===== src/rtl/pipe_stage_reg.sv =====
// Two-entry skid pipeline register carrying a PC/instruction pair.
// Registered in_ready and out_valid break the combinational ready path between stages.
module pipe_stage_reg #(
  parameter int                 PC_W      = 32,
  parameter int                 INSTR_W   = 32,
  parameter logic [INSTR_W-1:0] NOP_INSTR = 'h13
) (
  input  logic               clock,
  input  logic               reset,
  input  logic               in_valid,
  output logic               in_ready,
  input  logic [PC_W-1:0]    in_pc,
  input  logic [INSTR_W-1:0] in_instr,
  input  logic               flush,
  output logic               out_valid,
  input  logic               out_ready,
  output logic [PC_W-1:0]    out_pc,
  output logic [INSTR_W-1:0] out_instr,
  output logic [1:0]         occupancy
);

  // Handshake: an entry moves on a rising edge where valid && ready are both
  // high and flush is low; valid never waits on ready, and a held entry keeps
  // its data stable until it is taken. flush wins over accept and pop.

  typedef enum logic [1:0] {
    EMPTY = 2'd0,
    ONE   = 2'd1,
    FULL  = 2'd2
  } state_t;

  state_t               state, state_nxt;
  logic [PC_W-1:0]      head_pc, head_pc_nxt;
  logic [INSTR_W-1:0]   head_instr, head_instr_nxt;
  logic [PC_W-1:0]      skid_pc, skid_pc_nxt;
  logic [INSTR_W-1:0]   skid_instr, skid_instr_nxt;
  logic                 in_ready_q;
  logic                 out_valid_q;
  logic                 accept;
  logic                 pop;

  assign accept = in_valid && in_ready_q && !flush;
  assign pop    = out_valid_q && out_ready && !flush;

  always_comb begin
    state_nxt      = state;
    head_pc_nxt    = head_pc;
    head_instr_nxt = head_instr;
    skid_pc_nxt    = skid_pc;
    skid_instr_nxt = skid_instr;

    if (flush) begin
      state_nxt      = EMPTY;
      head_pc_nxt    = '0;
      head_instr_nxt = NOP_INSTR;
      skid_pc_nxt    = '0;
      skid_instr_nxt = NOP_INSTR;
    end else begin
      unique case (state)
        EMPTY: begin
          if (accept) begin
            state_nxt      = ONE;
            head_pc_nxt    = in_pc;
            head_instr_nxt = in_instr;
          end
        end
        ONE: begin
          if (accept && !pop) begin
            state_nxt      = FULL;
            skid_pc_nxt    = in_pc;
            skid_instr_nxt = in_instr;
          end else if (accept && pop) begin
            head_pc_nxt    = in_pc;
            head_instr_nxt = in_instr;
          end else if (pop) begin
            // Empty head is parked at the idle values so outputs need no mux.
            state_nxt      = EMPTY;
            head_pc_nxt    = '0;
            head_instr_nxt = NOP_INSTR;
          end
        end
        FULL: begin
          if (pop) begin
            state_nxt      = ONE;
            head_pc_nxt    = skid_pc;
            head_instr_nxt = skid_instr;
            skid_pc_nxt    = '0;
            skid_instr_nxt = NOP_INSTR;
          end
        end
        default: begin
          state_nxt      = EMPTY;
          head_pc_nxt    = '0;
          head_instr_nxt = NOP_INSTR;
          skid_pc_nxt    = '0;
          skid_instr_nxt = NOP_INSTR;
        end
      endcase
    end
  end

  always_ff @(posedge clock or negedge reset) begin
    if (!reset) begin
      state       <= EMPTY;
      head_pc     <= '0;
      head_instr  <= NOP_INSTR;
      skid_pc     <= '0;
      skid_instr  <= NOP_INSTR;
      in_ready_q  <= 1'b1;
      out_valid_q <= 1'b0;
    end else begin
      state       <= state_nxt;
      head_pc     <= head_pc_nxt;
      head_instr  <= head_instr_nxt;
      skid_pc     <= skid_pc_nxt;
      skid_instr  <= skid_instr_nxt;
      in_ready_q  <= (state_nxt != FULL);
      out_valid_q <= (state_nxt != EMPTY);
    end
  end

  // The state encoding is the entry count, so occupancy doubles as the FSM debug view.
  assign occupancy = state;
  assign in_ready  = in_ready_q;
  assign out_valid = out_valid_q;
  assign out_pc    = head_pc;
  assign out_instr = head_instr;

endmodule


===== config.mk =====
export PLATFORM = asap7
export DESIGN_NAME = pipe_stage_reg
export DESIGN_NICKNAME = d
export VERILOG_FILES = /design/src/rtl/pipe_stage_reg.sv
export SDC_FILE = /design/constraint.sdc
export NUM_CORES = 1
export LEC_CHECK = 0
export BUFFER_PORTS_ARGS = -buffer_cell BUFx4_ASAP7_75t_R
export CORE_ASPECT_RATIO = 0.6
export CORE_UTILIZATION = 40
export CORNER = TC
export DETAILED_ROUTE_END_ITERATION = 8
export SLEW_MARGIN = 20
export SYNTH_ARGS = -nofsm -noshare
export SYNTH_HDL_FRONTEND = slang
export SYNTH_SLANG_ARGS = --single-unit

===== constraint.sdc =====
# times in ps, capacitances in fF
create_clock -name clock -period 290 [get_ports clock]
set_input_delay 58 -clock clock [delete_from_list [all_inputs] [get_ports clock]]
set_output_delay 58 -clock clock [all_outputs]
set_load 2 [all_outputs]

==> results of run 1 <==
[worst max path at each step]
stage                           start                 endpoint  slack (ps)  cells past startpoint
6_report       occupancy[1]$_DFF_PN0_             occupancy[1]           5                      3
5_1_grt        occupancy[1]$_DFF_PN0_             occupancy[1]           2                      3
4_1_cts        occupancy[0]$_DFF_PN0_             occupancy[0]           3                      3
3_5_place_dp   occupancy[0]$_DFF_PN0_  skid_pc[26]$_DFFE_PN0P_          14                      5
3_3_place_gp   occupancy[0]$_DFF_PN0_  skid_pc[26]$_DFFE_PN0P_          17                      5
2_1_floorplan  occupancy[0]$_DFF_PN0_  skid_pc[25]$_DFFE_PN0P_          42                      5
[metal layers]
layer / track usage (%) / up-vias / routed length [µm]
M1: - / 3401 / -
M2: 27.0 / 5321 / 1350
M3: 18.2 / 694 / 1340
M4: 3.29 / 113 / 343
M5: 2.46 / 0 / 87
M6: 0 / 0 / 0
M7: 0 / - / 0
[kinds of logic (layout without fill, tap and decap cells)]
group	Yosys count	after routing	share of synthesized area (%)
flip-flops	132	132	42.6
AND/OR/NAND/NOR	252	252	19.7
other	1	132	0.0373
AO/OA/AOI/OAI	282	282	27.4
buffers and inverters	206	331	10.2
XOR/XNOR	1	1	0.137
[flip-flops by register name (all words and copies together) (netlist names)]
signal      flops
in_ready        1
out_instr      32
skid_pc        32
skid_instr     32
out_pc         32
occupancy       2
out_valid       1
[placed cells by master, fill, tap and decap left out]
| cell type | instances |
|---|---|
| AOI221x1 | 1 |
| INVx1 | 112 |
| AND4x1 | 65 |
| AND3x1 | 63 |
| TIEHIx1 | 132 |
| AO21x1 | 123 |
| BUFx16f | 16 |
| OA21x2 | 4 |
| AO22x1 | 64 |
| NOR2x1 | 17 |
| INVx2 | 4 |
| INVx6 | 1 |
| BUFx4 | 136 |
| AO22x2 | 57 |
| AO33x2 | 1 |
| NAND2x1 | 3 |
| BUFx6f | 21 |
| BUFx3 | 22 |
| BUFx8 | 3 |
| AND2x2 | 98 |
| AOI21x1 | 21 |
| OA211x2 | 4 |
| BUFx10 | 6 |
| AO32x1 | 2 |
| DFFASRHQNx1 | 132 |
| AO221x1 | 1 |
| OAI22x1 | 1 |
| NAND3x1 | 1 |
| OR3x1 | 5 |
| AOI22x1 | 3 |
| BUFx12f | 1 |
| BUFx2 | 4 |
| XOR2x2 | 1 |
| INVx3 | 5 |
[timing repair]
item                       4_1_cts  5_1_grt
cloned                           1        0
resized for setup                5        1
hold endpoints to repair         6        0
setup buffers                    3        2
hold buffers                     1        0
setup endpoints to repair        2        2
[where the power goes]
group / switching [µW] / leakage (µW) / internal (µW)
combinational: 241 / 0.0839 / 213
clock: 251 / 0.0113 / 510
sequential: 16.6 / 0.0198 / 409
[metrics by stage]
step           setup WS (ps)  instances  total power (µW)
3_5_place_dp            14.1       1187               881
3_3_place_gp            17.4       1187               880
6_report                4.51       1226              1640
5_1_grt                 1.65       1226              1690
2_1_floorplan           42.2       1005               734
4_1_cts                 2.66       1224              1650
[final cells by class]
cell class	count	area [µm²]
multi-input cells	535	55.3
clock inverters	5	0.365
inverters	117	5.25
flip-flops and latches	132	50.0
tie cells	132	5.77
fillers	1497	140
clock buffers	27	7.03
well taps	96	2.80
repair buffers	182	19.3
[critical path, delay by kind of cell (launching register included)]
family / cells / cell delay, ps
buf+inv: 3 / 79
flops: 1 / 64
==> impl_metrics.json, run 1 <==
{
  "yosysWarnings": 1,
  "dieArea_um2": 368,
  "area.growth.synth_to_final_pct": 24.3,
  "grt_pass1_vias": 8397,
  "end_kind": "primary output",
  "grt_pass1_wl_um": 4740,
  "io_buffer_count": 136,
  "drive_above_1_share_pct": 34.0,
  "vias": 9529,
  "path_cells": "INVx2 -> BUFx12f -> BUFx4",
  "vdd_ir_drop_max_uv": 7100,
  "die_h_um": 15.3,
  "status": "finished, final reports clean",
  "rrSetupSlack_ps": 10,
  "synthesis.area_um2": 117,
  "worstPathRequired_ps": 232,
  "cp.arrival_ps": 227,
  "fin_hold_ws_ps": 11.4,
  "clock_skew_ps": 5.70,
  "critPathKind": "reg -> out",
  "rr_worst_depth": 6,
  "cts_sinks": 132,
  "cts_tree": "built",
  "dp_hpwl_um": 2040,
  "place_area_um2": 138,
  "finish.utilization_pct": 51.1,
  "synth_area_leader_cell": "DFFASRHQNx1",
  "tightest_slew_ps": 121,
  "cts-root-buf": "BUFx8",
  "synth_area_per_cell_um2": 0.134,
  "die_w_um": 24.1,
  "htreeDepth": 4,
  "clk_pin_slew_ps": 13,
  "hold_violations": 0,
  "grt_max_degree": 48,
  "syn_inst": 874,
  "fin_crit_ps": 285,
  "max_stage_delay_ps": 64,
  "gp_congestion": 0.566,
  "yosysSeqAreaShare_pct": 42.6,
  "maxSlewHeadroom_pct": 62.1,
  "cts_buffer_depth": 2,
  "wl_um": 3130,
  "period_share_pct": 98.4,
  "finalMaxSlewViolations": 0,
  "start_util_pct": 41.1,
  "crit_slowest_cell": "DFFASRHQNx1",
  "max_freq_mhz": 3500,
  "worstHoldPathType": "in -> async",
  "p_leak_uw": 0.115,
  "drtIter0Drc": 222,
  "finalSetupTns_ps": 0,
  "cts_buffers": 17,
  "ios": 137,
  "fin_area_um2": 146,
  "yosysMostFrequentCell": "DFFASRHQNx1",
  "synth_cell_types": 28,
  "grt_use_total_pct": 10.3,
  "cap_violations": 0,
  "r2r-start": "occupancy[1]$_DFF_PN0_",
  "synth_top_area_share_pct": 42.6,
  "drc": 0,
  "viasPerCell": 7.77,
  "cp_max_fo": 22,
  "fin_nets": 1186,
  "routedWlPerCell_um": 2.55,
  "postRouteAntennaNets": 0,
  "cp-start-kind": "flip-flop",
  "overflow": 0,
  "clk_latency_ps": 78,
  "async_reset_ff_share_pct": 100,
  "core-area_um2": 286,
  "rsz0062_at_grt": "false",
  "timing.rr.end": "out_instr[28]$_DFFE_PN0P_",
  "ys.flop_type": "DFFASRHQNx1",
  "yosys-top-cells-area": "DFFASRHQNx1 43%, AO21x1 9.2%, AND2x2 7.3%",
  "ys_top_cells_by_count": "132 x DFFASRHQNx1, 123 x AO21x1, 115 x INVx1",
  "synth.ff_latch_count": 132,
  "antenna_cells": 0,
  "finalSetupViolCount": 0,
  "placementRows": 48,
  "dr.pass1.iters": 4,
  "power.density_mw_per_mm2": 11300
}
Note: power is estimated with default switching activity, not from simulation.
==> run 2, diff against run 1 <==
ABC_CLOCK_PERIOD_IN_PS = 290   (was default)
CORE_UTILIZATION = 50   (was 40)
PLACE_DENSITY = 0.73   (was default)
==> run 2 against run 1 <==
Clock power decreased by 27%. Cell count decreased by 1.1%. First-iteration DRC count decreased by 27%. Die area decreased by 18%. Hold slack got worse by 6.5 ps. Wire length decreased by 10%. Sequential power about the same. Worst setup slack improved by 1.9 ps. Sequential share of layout area increased by 0.62 points.
==> impl_metrics.json, run 2 (synthesis results as in run 1) <==
{
  "viasPerCell": 7.70,
  "postRouteAntennaNets": 0,
  "p_comb_share_pct": 31.3,
  "drtIter0Drc": 162,
  "critPathKind": "reg -> reg",
  "power_uw": 1430,
  "rr_worst_depth": 6,
  "r2r-start": "occupancy[0]$_DFF_PN0_",
  "hold_violations": 0,
  "cts_tree": "built",
  "cap_violations": 0,
  "netSwitchingFraction_pct": 32.4,
  "timing.rr.end": "out_pc[9]$_DFFE_PN0P_",
  "clkPwrFrac_pct": 38.9,
  "pwr-share-seq_pct": 29.8,
  "status": "finished, final reports clean",
  "power.density_mw_per_mm2": 9950,
  "mostFrequentLayoutCell": "BUFx4",
  "max_freq_mhz": 3530,
  "wl_um": 2800,
  "antenna_cells": 0,
  "dp_hpwl_um": 1830,
  "cp_max_fo": 42,
  "dieArea_um2": 302,
  "htreeDepth": 4,
  "core-area_um2": 229,
  "dr.pass1.iters": 4,
  "cts_buffer_depth": 2,
  "die_w_um": 21.8,
  "period_share_pct": 97.8,
  "overflow": 0,
  "path_cells": "BUFx3 -> BUFx3 -> XOR2x2 -> AO33x2 -> BUFx10 -> AO22x2",
  "io_buffer_count": 136,
  "cts-root-buf": "BUFx4",
  "gp_congestion": 0.542,
  "grt_pass1_vias": 8342,
  "fin_nets": 1185,
  "cts_sinks": 132,
  "drc": 0,
  "grt_use_total_pct": 11.2,
  "vias": 9338,
  "worstHoldPathType": "in -> async",
  "finalMaxSlewViolations": 0,
  "finalSetupViolCount": 0,
  "fin_area_um2": 143,
  "cts_buffers": 17,
  "ios": 137,
  "p_int_uw": 963,
  "worstPathRequired_ps": 355,
  "max_stage_delay_ps": 64,
  "crit_slowest_cell": "DFFASRHQNx1",
  "placementRows": 43,
  "area.growth.synth_to_final_pct": 22.1,
  "critPathMostFrequentCell": "BUFx3",
  "clock_skew_ps": 4.62,
  "place_area_um2": 137,
  "vdd_ir_drop_max_uv": 4600,
  "p_leak_uw": 0.111,
  "routedWlPerCell_um": 2.31,
  "start_util_pct": 51.3,
  "fin_crit_ps": 284,
  "cp.arrival_ps": 348,
  "tightest_slew_ps": 108,
  "clk_latency_ps": 85,
  "clk_pin_slew_ps": 14,
  "num-fill-cells": 1304,
  "grt_pass1_wl_um": 4360,
  "maxSlewHeadroom_pct": 66.1,
  "drive_above_1_share_pct": 33.8,
  "rsz0062_at_grt": "false",
  "power.net_switching_uw": 462,
  "die_h_um": 13.9,
  "mostFrequentLayoutCells": "136 x BUFx4, 132 x DFFASRHQNx1, 132 x TIEHIx1",
  "grt_max_degree": 45,
  "cp-start-kind": "flip-flop",
  "rrSetupSlack_ps": 6,
  "end_kind": "flip-flop",
  "finalSetupTns_ps": 0
}
[run 2: cell count changes in the layout (fill, tap and decap cells not counted)]
| cell | change |
|---|---|
| BUFx8 | +2 |
| INVx8 | +1 |
| INVx2 | -1 |
| INVx6 | -1 |
| BUFx2 | +2 |
| BUFx16f | -16 |
| BUFx10 | +13 |
| BUFx6f | -2 |
| BUFx3 | -1 |
| INVx3 | -2 |
| BUFx4f | +2 |
[run 2: critical path: cells and delay by family (launching register included)]
kind	cells	cell delay, ps
xor gates and xnor gates	1	38
buffers and inverters	3	81
DFF	1	64
AOI/OAI and AO/OA	2	70
[run 2: stage by stage]
stage	util (%)	hold slack, ps	setup WS (ps)	instances
final	62.6	4.88	6.43	1213
after global routing	62.6	2.61	1.66	1213
after CTS	62.5	3.88	3.27	1212
after detailed placement	60.0	57.9	11.2	1176
after global placement	60.0	57.9	19.4	1176
after floorplan	-	31.3	42.2	1005
[run 2: worst max-delay path by stage]
| stage | startpoint | end | slack [ps] | depth (start not counted) |
|---|---|---|---|---|
| 3_3_place_gp | occupancy[1]$_DFF_PN0_ | out_instr[6]$_DFFE_PN0P_ | 19 | 4 |
| 5_1_grt | occupancy[1]$_DFF_PN0_ | occupancy[1] | 2 | 3 |
| 2_1_floorplan | occupancy[0]$_DFF_PN0_ | skid_pc[25]$_DFFE_PN0P_ | 42 | 5 |
| 3_5_place_dp | occupancy[1]$_DFF_PN0_ | skid_instr[26]$_DFFE_PN0P_ | 11 | 5 |
| 4_1_cts | occupancy[0]$_DFF_PN0_ | occupancy[0] | 3 | 3 |
| 6_report | occupancy[0]$_DFF_PN0_ | out_pc[9]$_DFFE_PN0P_ | 6 | 6 |
[run 2: layer usage]
metal	vias to the layer above	GRT usage (%)	part of all wire (%)	wire length, µm
M3	649	21.1	46	1290
M1	3397	-	-	-
M6	2	0	0	0
M7	-	0	0	0
M2	5194	27.2	39	1100
M4	94	4.08	12	338
M5	2	2.85	2.9	80
[run 2: cell type report]
cell class | instances | area (µm²) | area share (%)
Timing Repair Buffer | 181 | 19.2 | 13.4
Tie cell | 132 | 5.77 | 4.03
Clock buffer | 28 | 4.94 | 3.45
Multi-Input combinational cell | 535 | 55.3 | 38.6
Inverter | 117 | 5.29 | 3.69
Sequential cell | 132 | 50.0 | 34.9
Clock inverter | 2 | 0.146 | 0.102
Tap cell | 86 | 2.51 | 1.75
[run 2: repair_timing]
| item | CTS | global route |
|---|---|---|
| cloned | 1 | 1 |
| resized for setup | 7 | 7 |
| hold buffers | 1 | 0 |
| hold endpoints to repair | 27 | 0 |
| endpoints found under the setup margin | 2 | 18 |
| setup buffers | 5 | 0 |
[run 2: power by group through the flow]
stage	sequential [µW]	clock (µW)	combinational [µW]
final	425	554	446
after CTS	425	555	443
after global routing	427	575	467
after detailed placement	434	0	436
after global placement	433	0	434
after floorplan	431	0	303
